$ cat src/rtl/ascii_tx_scheduler_if.sv
// Request/transmit bundle between two requesters, the scheduler and a byte transmitter.
// The master modport is the scheduler's view.
interface ascii_tx_scheduler_if;
  logic        req0_ready;
  logic [15:0] req0_data;
  logic        req0_done;
  logic        req1_ready;
  logic [15:0] req1_data;
  logic        req1_done;
  logic [7:0]  tx_byte;
  logic        tx_start;
  logic        tx_done;
  logic        busy;
  logic        timeout_err;

  modport master (
    input  req0_ready, req0_data, req1_ready, req1_data, tx_done,
    output req0_done, req1_done, tx_byte, tx_start, busy, timeout_err
  );

  modport slave (
    output req0_ready, req0_data, req1_ready, req1_data, tx_done,
    input  req0_done, req1_done, tx_byte, tx_start, busy, timeout_err
  );
endinterface

$ cat src/rtl/ascii_tx_scheduler.sv
// Round-robin scheduler turning 16-bit words from two channels into ASCII hex frames
// ("T"/"I" tag, four hex digits, optional CR LF), one byte at a time.
module ascii_tx_scheduler #(
  parameter bit          APPEND_CRLF    = 1'b1,
  parameter int unsigned TIMEOUT_CYCLES = 1000000
) (
  input logic                       clk_i,
  input logic                       rst_ni,
  ascii_tx_scheduler_if.master      sched_io
);

  typedef enum logic [1:0] {StIdle, StSend, StWait, StAck} state_e;

  localparam logic [2:0]  LastIdx = APPEND_CRLF ? 3'd6 : 3'd4;
  localparam logic [23:0] CntMax  = 24'(TIMEOUT_CYCLES - 1);

  function automatic logic [7:0] hex_char(input logic [3:0] n);
    return (n < 4'd10) ? 8'h30 + {4'h0, n} : 8'h37 + {4'h0, n};
  endfunction

  function automatic logic [7:0] frame_byte(input logic [2:0] idx, input logic chan,
                                            input logic [15:0] data);
    case (idx)
      3'd0:    return chan ? 8'h49 : 8'h54;
      3'd1:    return hex_char(data[15:12]);
      3'd2:    return hex_char(data[11:8]);
      3'd3:    return hex_char(data[7:4]);
      3'd4:    return hex_char(data[3:0]);
      3'd5:    return 8'h0D;
      3'd6:    return 8'h0A;
      default: return 8'h00;
    endcase
  endfunction

  state_e      state_q, state_d;
  logic [15:0] data_q, data_d;
  logic        chan_q, chan_d;
  logic        last_q, last_d;
  logic [2:0]  idx_q, idx_d;
  logic [23:0] cnt_q, cnt_d;
  logic [7:0]  tx_byte_q, tx_byte_d;
  logic        tx_start_q, tx_start_d;
  logic        done0_q, done0_d;
  logic        done1_q, done1_d;
  logic        busy_q, busy_d;
  logic        err_q, err_d;

  always_comb begin
    state_d    = state_q;
    data_d     = data_q;
    chan_d     = chan_q;
    last_d     = last_q;
    idx_d      = idx_q;
    cnt_d      = cnt_q;
    err_d      = err_q;
    tx_byte_d  = tx_byte_q;
    tx_start_d = 1'b0;
    done0_d    = 1'b0;
    done1_d    = 1'b0;

    case (state_q)
      StIdle: begin
        if (sched_io.req0_ready || sched_io.req1_ready) begin
          // ch1 wins only when alone or when ch0 was served last
          chan_d     = sched_io.req1_ready && (!sched_io.req0_ready || !last_q);
          data_d     = chan_d ? sched_io.req1_data : sched_io.req0_data;
          idx_d      = 3'd0;
          tx_start_d = 1'b1;
          state_d    = StSend;
        end
      end
      StSend: begin
        cnt_d   = 24'd0;
        state_d = StWait;
      end
      StWait: begin
        if (sched_io.tx_done) begin
          if (idx_q == LastIdx) begin
            state_d = StAck;
            done0_d = !chan_q;
            done1_d = chan_q;
          end else begin
            idx_d      = idx_q + 3'd1;
            tx_start_d = 1'b1;
            state_d    = StSend;
          end
        end else if (cnt_q == CntMax) begin
          err_d   = 1'b1;
          state_d = StAck;
          done0_d = !chan_q;
          done1_d = chan_q;
        end else begin
          cnt_d = cnt_q + 24'd1;
        end
      end
      StAck: begin
        last_d  = chan_q;
        state_d = StIdle;
      end
      default: state_d = StIdle;
    endcase

    // Outputs are registered, so the byte for the next SEND is chosen here.
    if (tx_start_d) tx_byte_d = frame_byte(idx_d, chan_d, data_d);
    busy_d = (state_d != StIdle);
  end

  always_ff @(posedge clk_i or negedge rst_ni) begin
    if (!rst_ni) begin
      state_q    <= StIdle;
      data_q     <= 16'h0000;
      chan_q     <= 1'b0;
      last_q     <= 1'b1;
      idx_q      <= 3'd0;
      cnt_q      <= 24'd0;
      tx_byte_q  <= 8'h00;
      tx_start_q <= 1'b0;
      done0_q    <= 1'b0;
      done1_q    <= 1'b0;
      busy_q     <= 1'b0;
      err_q      <= 1'b0;
    end else begin
      state_q    <= state_d;
      data_q     <= data_d;
      chan_q     <= chan_d;
      last_q     <= last_d;
      idx_q      <= idx_d;
      cnt_q      <= cnt_d;
      tx_byte_q  <= tx_byte_d;
      tx_start_q <= tx_start_d;
      done0_q    <= done0_d;
      done1_q    <= done1_d;
      busy_q     <= busy_d;
      err_q      <= err_d;
    end
  end

  assign sched_io.tx_byte     = tx_byte_q;
  assign sched_io.tx_start    = tx_start_q;
  assign sched_io.req0_done   = done0_q;
  assign sched_io.req1_done   = done1_q;
  assign sched_io.busy        = busy_q;
  assign sched_io.timeout_err = err_q;

endmodule

$ cat src/flat_wrapper.sv
// flat-port wrapper written by rule: the top's interface ports become plain ports
module ascii_tx_scheduler_flat 
#(
  parameter bit          APPEND_CRLF    = 1'b1,
  parameter int unsigned TIMEOUT_CYCLES = 1000000
)
  (clk_i, rst_ni, sched_io_req0_ready, sched_io_req0_data, sched_io_req1_ready, sched_io_req1_data, sched_io_tx_done, sched_io_req0_done, sched_io_req1_done, sched_io_tx_byte, sched_io_tx_start, sched_io_busy, sched_io_timeout_err);
  ascii_tx_scheduler_if sched_io_i ();
  input logic clk_i;
  input logic rst_ni;
  input wire logic [$bits(sched_io_i.req0_ready)-1:0] sched_io_req0_ready;
  input wire logic [$bits(sched_io_i.req0_data)-1:0] sched_io_req0_data;
  input wire logic [$bits(sched_io_i.req1_ready)-1:0] sched_io_req1_ready;
  input wire logic [$bits(sched_io_i.req1_data)-1:0] sched_io_req1_data;
  input wire logic [$bits(sched_io_i.tx_done)-1:0] sched_io_tx_done;
  output wire logic [$bits(sched_io_i.req0_done)-1:0] sched_io_req0_done;
  output wire logic [$bits(sched_io_i.req1_done)-1:0] sched_io_req1_done;
  output wire logic [$bits(sched_io_i.tx_byte)-1:0] sched_io_tx_byte;
  output wire logic [$bits(sched_io_i.tx_start)-1:0] sched_io_tx_start;
  output wire logic [$bits(sched_io_i.busy)-1:0] sched_io_busy;
  output wire logic [$bits(sched_io_i.timeout_err)-1:0] sched_io_timeout_err;
  assign sched_io_i.req0_ready = sched_io_req0_ready;
  assign sched_io_i.req0_data = sched_io_req0_data;
  assign sched_io_i.req1_ready = sched_io_req1_ready;
  assign sched_io_i.req1_data = sched_io_req1_data;
  assign sched_io_i.tx_done = sched_io_tx_done;
  assign sched_io_req0_done = sched_io_i.req0_done;
  assign sched_io_req1_done = sched_io_i.req1_done;
  assign sched_io_tx_byte = sched_io_i.tx_byte;
  assign sched_io_tx_start = sched_io_i.tx_start;
  assign sched_io_busy = sched_io_i.busy;
  assign sched_io_timeout_err = sched_io_i.timeout_err;
  ascii_tx_scheduler #(.APPEND_CRLF(APPEND_CRLF), .TIMEOUT_CYCLES(TIMEOUT_CYCLES)) u_core (.clk_i(clk_i), .rst_ni(rst_ni), .sched_io(sched_io_i));
endmodule
$ cat config.mk
export PLATFORM = asap7
export DESIGN_NAME = ascii_tx_scheduler_flat
export DESIGN_NICKNAME = d
export VERILOG_FILES = /design/src/rtl/ascii_tx_scheduler_if.sv /design/src/rtl/ascii_tx_scheduler.sv /design/src/flat_wrapper.sv
export SDC_FILE = /design/constraint.sdc
export NUM_CORES = 1
export LEC_CHECK = 0
export ABC_CLOCK_PERIOD_IN_PS = 497
export BUFFER_PORTS_ARGS = -buffer_cell BUFx2_ASAP7_75t_R
export CAP_MARGIN = 20
export CORE_MARGIN = 2.5
export CORE_UTILIZATION = 25
export CORNER = TC
export CTS_CLUSTER_SIZE = 14
export DETAILED_ROUTE_END_ITERATION = 8
export HOLD_SLACK_MARGIN = 3.0
export PLACE_DENSITY = 0.52
export SETUP_SLACK_MARGIN = 30.0
export SLEW_MARGIN = 20
export SYNTH_ARGS = -nofsm -noshare
export SYNTH_HDL_FRONTEND = slang
export SYNTH_SLANG_ARGS = --single-unit
$ cat constraint.sdc
# times in ps, capacitances in fF
create_clock -name clk_i -period 497 [get_ports clk_i]
set_clock_uncertainty 10 [all_clocks]
set_input_delay 49.7 -clock clk_i [delete_from_list [all_inputs] [get_ports clk_i]]
set_output_delay 49.7 -clock clk_i [all_outputs]
set_load 1 [all_outputs]
==> out/qor.txt, run 1 <==
Outcome = finished clean
Antenna-violating nets left = 0
FF+latch count, synth = 59
Maximum clock rate = 2.38 GHz
Fraction of layout cells with a size suffix above 1 = 30.2%
Final Routed Wirelength = 1230 um
Post-Syn Area per Cell = 0.141 um^2
Unrepaired setup endpoints after global routing = false
Die height = 19.5 um
Synth Instances = 374
Required @ worst endpoint = 531 ps
Final setup vio count = 0
Final Util = 30.9%
Rel. slew slack = 61.0%
Simple-gate share of the synthesized area = 22.7%
Most frequent cells in the layout = DFFASRHQNx1, TIEHIx1, BUFx2, INVx1, NAND2x1
Critical Path AT = 453 ps
Hold WS = 6.50 ps
Power Total = 0.687 mW
Number of clock sinks = 59
YS warnings = 1
CTS tree = done
Total Neg Setup Slack = 0 ps
PD cells = 11000 mW/mm^2
Clk Tree Root Cell = BUFx4
CP Launch Type = flop
Port-buffer cells = 48
Initial core utilization = 26.0%
Ant diodes = 0
Pleak = 41.8 nW
Dpl ws = 84.7 ps
Slew Viols, Final = 0
Vias/cell = 6.55
Area share of fa/ha/maj cells after synthesis = 0%
Detailed-route via count = 3862
Crit-path max FO = 6
Grt ovf = 0
Final hold vios = 0
Post-synth cell types = 42
Largest family of logic cells by synthesized area = compound AO/OA/AOI/OAI gates
Max VDD drop = 2.57 mV
Placed Area = 60.6 um^2
Initial DRT Pass Iterations = 4
Post-CTS sizing = 0
GRT Total Usage = 3.92%
Xor and xnor area share after synthesis = 3.05%
Sequential area share after synthesis = 42.5%
P&R area growth vs syn = 19.1%
Longest Clk Path Bufs = 2
DR iter-0 viols = 66
Crit end category = flop
Max-cap viol count = 0
Hpwl dp = 962 um
CTS buffer count = 9
Mapped Area = 52.6 um^2
Final std cells w/o fill = 590
Fillers = 966
Cell Rows = 52
IO Count = 50
Worst R2R Setup Slack = 77 ps
Drc violations = 0
Pin count of the biggest net entering global routing = 40
Period utilisation layout = 84.5%
Tmin final = 420 ps
Dpl cells = 571
Wire per inst = 2.08 um
Clock-pin slew on the worst setup and hold paths = 22 ps
Final setup margin = 77.3 ps
Core area = 202 um^2
Nets = 518
Compound-cell area share of the yosys netlist = 24.6%
Top post-synthesis cells by area = DFFASRHQNx1, OAI21x1, NAND2x1
Setup CP Type = reg -> reg
Worst slew pin tran = 125 ps
Yosys top cell area share = 42.5%
Largest area contributor in the netlist = DFFASRHQNx1
Hold Crit Class = in -> reg
First-pass GRT wire length = 1900 um
Die width = 19.5 um
Design area = 62.7 um^2
Vias in the first global route = 3560
Placer Congestion = 0.570
H-tree levels = 3
Area of the die = 380 um^2
Clock Latency Late Sink = 63 ps
## metal layers
metal	wire length (um)	track usage, %
M4	81	1.39
M3	579	7.22
M7	0	0
M2	478	8.63
M5	86	2.01
M6	0	0
## final cells by class
| cell class | count | area, um^2 | share of cell area [%] |
|---|---|---|---|
| sequential | 59 | 22.4 | 35.7 |
| tie | 60 | 2.62 | 4.19 |
| tap | 104 | 3.03 | 4.84 |
| inverter | 45 | 2.00 | 3.19 |
| timing repair buffer | 57 | 4.30 | 6.87 |
| clock inverter | 2 | 0.175 | 0.279 |
| multi-input combinational | 249 | 26.5 | 42.3 |
| clock buffer | 14 | 1.68 | 2.68 |
## Yosys cell counts, drive strengths merged
cell and n:
DFFASRHQN 59, INV 45, NAND2 27, AO21 23, OAI21 22, OR3 22
AND3 20, BUF 19, OA21 18, NOR2 17, OA211 17, AOI22 11
AND2 10, AOI21 10, OR4 9, AND4 7, OR2 7, XOR2 6
XNOR2 4, AND5 3, NOR3 3, OA22 3, AO221 2, AO22 2
AO211 1, AO31 1, AO32 1, AOI211 1, NAND3 1, OR5 1
TIEHI 1, TIELO 1
## critical path: stages, from the launching register on
cell         delay, ps
DFFASRHQNx1         78
OR4x1               49
OR5x1               67
OR4x1               52
AO211x2             36
OR2x6               32
OR3x1               34
NAND2x1             12
OA211x2             28
## sequential cells by signal, indices dropped and copies added, names as in the netlist, 2 cells and up
signal                   flops
u_core.idx_q                 3
u_core.data_q               16
u_core.state_q               2
u_core.cnt_q                24
u_core.sched_io.tx_byte      7
## logic make-up after synthesis
kind of cell	count (synthesis)
AO/OA/AOI/OAI	112
other	2
XOR/XNOR	10
flip-flops	59
AND/OR/NAND/NOR	127
buffers and inverters	64
## what timing repair did
action,CTS,global route
endpoints found under the hold margin,20,0
setup buffers,0,0
hold buffers,3,0
## worst paths after layout
path | start | to | cells past startpoint
setup / recovery | u_core.cnt_q[2] | u_core.cnt_q[20] | 8
hold / removal | sched_io_req1_data[14] | u_core.data_q[14] | 3
setup reg to reg | u_core.cnt_q[2] | u_core.cnt_q[20] | 8
hold reg to reg | u_core.sched_io.timeout_err | u_core.sched_io.timeout_err | 1
max in group asynchronous | rst_ni | u_core.last_q | 4
min in group asynchronous | rst_ni | u_core.sched_io.tx_byte[6] | 3
## where the power goes
group	switching [mW]	total [mW]	internal, mW
sequential	0.0277	0.201	0.173
combinational	0.210	0.370	0.159
clock	0.0539	0.117	0.0633
No activity file was read; power rests on OpenSTA's default activity.
==> inputs of run 2 (changes only) <==
--- a/config.mk
+++ b/config.mk
@@ -5,7 +5,7 @@
 export SDC_FILE = /design/constraint.sdc
 export NUM_CORES = 1
 export LEC_CHECK = 0
-export ABC_CLOCK_PERIOD_IN_PS = 497
+export ABC_CLOCK_PERIOD_IN_PS = 355
 export BUFFER_PORTS_ARGS = -buffer_cell BUFx2_ASAP7_75t_R
 export CAP_MARGIN = 20
 export CORE_MARGIN = 2.5
@@ -14,7 +14,7 @@
 export CTS_CLUSTER_SIZE = 14
 export DETAILED_ROUTE_END_ITERATION = 8
 export HOLD_SLACK_MARGIN = 3.0
-export PLACE_DENSITY = 0.52
+export PLACE_DENSITY = 0.53
 export SETUP_SLACK_MARGIN = 30.0
 export SLEW_MARGIN = 20
 export SYNTH_ARGS = -nofsm -noshare
==> constraint.sdc (replaced) <==
# times in ps, capacitances in fF
create_clock -name clk_i -period 355 [get_ports clk_i]
set_clock_uncertainty 10 [all_clocks]
set_input_delay 35.5 -clock clk_i [delete_from_list [all_inputs] [get_ports clk_i]]
set_output_delay 35.5 -clock clk_i [all_outputs]
set_load 1 [all_outputs]
==> out/qor.txt, run 2 (synthesis results as in run 1) <==
CP dominant cell by count = OR4x1
Tmin final = 364 ps
Final hold vios = 0
Slowest-stage cell, CP = DFFASRHQNx1
Flop pwr share = 24.2%
Grt peak-use layer = M2
H-tree levels = 3
Final Util = 36.0%
Fillers = 1013
CTS buffer count = 9
Hold WS = 6.86 ps
DR iter-0 viols = 66
CP max stage delay = 65 ps
Initial core utilization = 26.0%
CP delay by family, top = simple AND/OR/NAND/NOR gates
Maximum clock rate = 2.75 GHz
P&R area growth vs syn = 38.4%
Logic pwr share = 61.8%
Crit path depth = 8
Die width = 19.5 um
Max VDD drop = 3.26 mV
Nets = 619
Unrepaired setup endpoints after global routing = true
Worst R2R Start = u_core.cnt_q[2]
GRT Total Usage = 4.06%
GRT M4 Usage = 1.58%
Most frequent cells in the layout = BUFx3, BUFx2, DFFASRHQNx1, TIEHIx1, INVx1
Grt ovf = 0
GR Util M3 = 7.46%
Wire per inst = 1.87 um
Final setup vio count = 2
Die height = 19.5 um
Detailed-route via count = 4265
Cell Chain, Critical Path = OR4x1, OR5x1, OR4x1, AO211x2, OR2x6, OR3x1, NAND2x1, OA211x2
Power Total = 1.12 mW
Failing checks = setup timing
Worst R2R Setup Slack = -9 ps
Setup CP Type = reg -> reg
Outcome = finished with violations
Cell Rows = 52
Top reg by flops = u_core.cnt_q
First-pass GRT wire length = 2000 um
Port-buffer cells = 48
Crit path from = u_core.cnt_q[2]
Critical Path AT = 402 ps
Dpl cells = 628
Worst Reg2Reg Path Length in Cells = 8
Crit end category = flop
Number of clock sinks = 59
Clock Latency Late Sink = 64 ps
Vias in the first global route = 3948
Ant diodes = 0
Worst R2R End = u_core.cnt_q[20]
Antenna-violating nets left = 0
Hold Crit Class = in -> async
Rel. slew slack = 45.4%
Clk pwr share = 14.0%
Pleak = 60.2 nW
Placed Area = 66.0 um^2
Critical Path End = u_core.cnt_q[20]
Worst slew pin tran = 175 ps
Internal Power = 0.668 mW
M2 Usage GRT = 9.18%
Final Routed Wirelength = 1290 um
Pin count of the biggest net entering global routing = 36
Required @ worst endpoint = 392 ps
Final setup margin = -9.21 ps
Core area = 202 um^2
Period utilisation layout = 103%
CP Launch Type = flop
CTS tree = done
Longest Clk Path Bufs = 2
Clock-pin slew on the worst setup and hold paths = 21 ps
Vias/cell = 6.18
Net Switching = 0.455 mW
Clk Tree Root Cell = BUFx4
Fraction of layout cells with a size suffix above 1 = 44.7%
Final std cells w/o fill = 690
Area of the die = 380 um^2
PD cells = 15400 mW/mm^2
Most common cell after layout, fill and taps aside = BUFx3
IO Count = 50
Net Sw Frac = 40.5%
Max-cap viol count = 0
Design area = 72.8 um^2
Crit-path max FO = 4
Hpwl dp = 995 um
Placer Congestion = 0.561
Largest register FFs = 24
Drc violations = 0
Initial DRT Pass Iterations = 3
Worst path bufs/invs = 0
Slew Viols, Final = 0
[run 2: what timing repair did]
action / 4_1_cts / 5_1_grt
setup buffers: 18 / 14
hold buffers: 12 / 0
resized for setup: 13 / 11
pin swaps: 30 / 31
gates cloned: 3 / 0
endpoints found under the setup margin: 23 / 26
hold endpoints to repair: 39 / 0
[run 2: how the worst min path moves through the flow]
stage	startpoint	to	slack [ps]	cells after the start
after global placement	u_core.sched_io.tx_byte[4]	u_core.sched_io.tx_byte[4]	48	1
final	rst_ni	u_core.state_q[1]	7	2
after CTS	rst_ni	u_core.data_q[4]	8	2
after detailed placement	u_core.data_q[14]	u_core.data_q[14]	48	1
after floorplan	rst_ni	u_core.last_q	-1	0
after global routing	sched_io_req0_data[9]	u_core.data_q[9]	8	4
[run 2: final cells by class]
cell class / instances / area [um^2] / area share (%)
clock buffers: 11 / 1.33 / 1.82
tie cells: 60 / 2.62 / 3.61
flip-flops and latches: 59 / 22.4 / 30.7
well taps: 104 / 3.03 / 4.17
inverters: 45 / 2.11 / 2.90
multi-input cells: 251 / 27.2 / 37.3
clock inverters: 4 / 0.394 / 0.541
repair buffers: 156 / 13.8 / 18.9
[run 2: stage by stage]
stage / worst slack, ps / TNS (ps)
after global routing: -15.8 / -43.3
after CTS: -13.2 / -28.3
after detailed placement: -37.3 / -165
after global placement: -33.8 / -138
final: -9.21 / -16.9
after floorplan: -34.4 / -76.6
[run 2: power by group through the flow]
stage                     Sequential, mW  Clock (mW)  Combinational (mW)
after detailed placement           0.280           0               0.607
after CTS                          0.274       0.160               0.672
final                              0.272       0.157               0.694
after global routing               0.275       0.167               0.729
after global placement             0.280           0               0.603
after floorplan                    0.275           0               0.483
[run 2: layer usage]
layer / vias to the layer above / wire (um)
M4: 38 / 104
M6: 0 / 0
M3: 183 / 579
M2: 2384 / 545
M1: 1660 / -
M5: 0 / 60
M7: - / 0
==> inputs of run 3 (changes only) <==
--- a/config.mk
+++ b/config.mk
@@ -14,7 +14,8 @@
 export CTS_CLUSTER_SIZE = 14
 export DETAILED_ROUTE_END_ITERATION = 8
 export HOLD_SLACK_MARGIN = 3.0
-export PLACE_DENSITY = 0.53
+export MAX_ROUTING_LAYER = M5
+export PLACE_DENSITY = 0.45
 export SETUP_SLACK_MARGIN = 30.0
 export SLEW_MARGIN = 20
 export SYNTH_ARGS = -nofsm -noshare
==> out/qor.txt, run 3 (synthesis results as in run 1) <==
Die width = 19.5 um
First-pass GRT wire length = 2060 um
Cell Rows = 52
Hold Crit Class = in -> async
Longest Clk Path Bufs = 2
Most common cell after layout, fill and taps aside = BUFx3
Rel. slew slack = 69.6%
Unrepaired setup endpoints after global routing = true
Port-buffer cells = 48
Worst slew pin tran = 97.3 ps
Final std cells w/o fill = 686
Crit path from = u_core.cnt_q[3]
Pin count of the biggest net entering global routing = 22
Worst R2R Start = u_core.cnt_q[3]
Worst Reg2Reg Path Length in Cells = 8
Die height = 19.5 um
Number of clock sinks = 59
Wire per inst = 1.93 um
WL M4 = 116 um
Vias/cell = 6.13
GRT Total Usage = 5.47%
Drc violations = 0
Placer Congestion = 0.587
Most frequent cells in the layout = BUFx3, BUFx2, DFFASRHQNx1, TIEHIx1, INVx1
Pleak = 60.9 nW
Final setup margin = -11.6 ps
Max VDD drop = 3.57 mV
Max-cap viol count = 0
Design area = 73.1 um^2
Required @ worst endpoint = 388 ps
Clock-pin slew on the worst setup and hold paths = 21 ps
Maximum clock rate = 2.73 GHz
Worst R2R Setup Slack = -12 ps
Critical Path AT = 400 ps
Period utilisation layout = 103%
Area of the die = 380 um^2
Power Total = 1.11 mW
Tmin final = 367 ps
Final Routed Wirelength = 1330 um
Grt ovf = 0
Clk Tree Root Cell = BUFx4
Ant diodes = 0
H-tree levels = 3
Hpwl dp = 1020 um
Total Neg Setup Slack = -35.8 ps
Hold WS = 5.52 ps
Outcome = finished with violations
Placed Area = 66.2 um^2
Vias in the first global route = 3945
CTS buffer count = 9
Final setup vio count = 5
CTS tree = done
Clock Latency Late Sink = 62 ps
Setup CP Type = reg -> reg
P&R area growth vs syn = 38.9%
Nets = 614
Crit-path max FO = 3
M3 wire len = 592 um
Antenna-violating nets left = 0
Crit end category = flop
Top reg by flops = u_core.cnt_q
CP Launch Type = flop
Wl on M2 = 569 um
Largest register FFs = 24
Fraction of layout cells with a size suffix above 1 = 45.2%
Worst R2R End = u_core.cnt_q[23]
Initial DRT Pass Iterations = 4
Core area = 202 um^2
PD cells = 15200 mW/mm^2
Final Util = 36.1%
DR iter-0 viols = 94
Failing checks = setup timing
Final hold vios = 0
IO Count = 50
Dpl ws = -14.6 ps
Dpl cells = 626
Slew Viols, Final = 0
Detailed-route via count = 4206
Initial core utilization = 26.0%
run 3: timing repair:
item	in CTS	in global routing
endpoints found under the setup margin	23	26
hold endpoints to repair	28	0
pin swaps	26	22
resized for setup	19	11
cloned	1	0
setup buffers	12	15
hold buffers	16	0
run 3: critical path, stage by stage (launching register included):
cell and delay (ps):
DFFASRHQNx1 63, OR4x1 46, OR5x1 52, OR4x1 43, AO211x2 32, BUFx6f 20
OR3x2 39, OAI21x1 15, AND3x1 25
run 3: final cells by class:
type / instances / area (um^2)
multi-input combinational: 250 / 27.6
tie: 60 / 2.62
fill: 1028 / 129
clock buffer: 16 / 1.90
inverter: 45 / 2.08
sequential: 59 / 22.4
timing repair buffer: 152 / 13.5
tap: 104 / 3.03
run 3: where the power goes:
part           leakage [nW]  switching, mW  internal [mW]
clock                  2.37         0.0710         0.0957
sequential             9.67         0.0300          0.242
combinational          48.8          0.341          0.330
run 3: worst max path at each step:
stage / endpoint / slack, ps
after global routing: u_core.cnt_q[20] / -21
after global placement: u_core.cnt_q[20] / -12
after floorplan: u_core.cnt_q[20] / -34
after CTS: u_core.cnt_q[20] / -13
after detailed placement: u_core.cnt_q[20] / -15
final: u_core.cnt_q[23] / -12
run 3: routing by layer:
layer	global-route usage (%)	part of all wire, %	vias up
M5	1.50	3.6	0
M6	-	0	0
M1	-	-	1650
M2	9.74	43	2355
M3	7.49	45	161
M7	-	0	-
M4	1.91	8.7	40
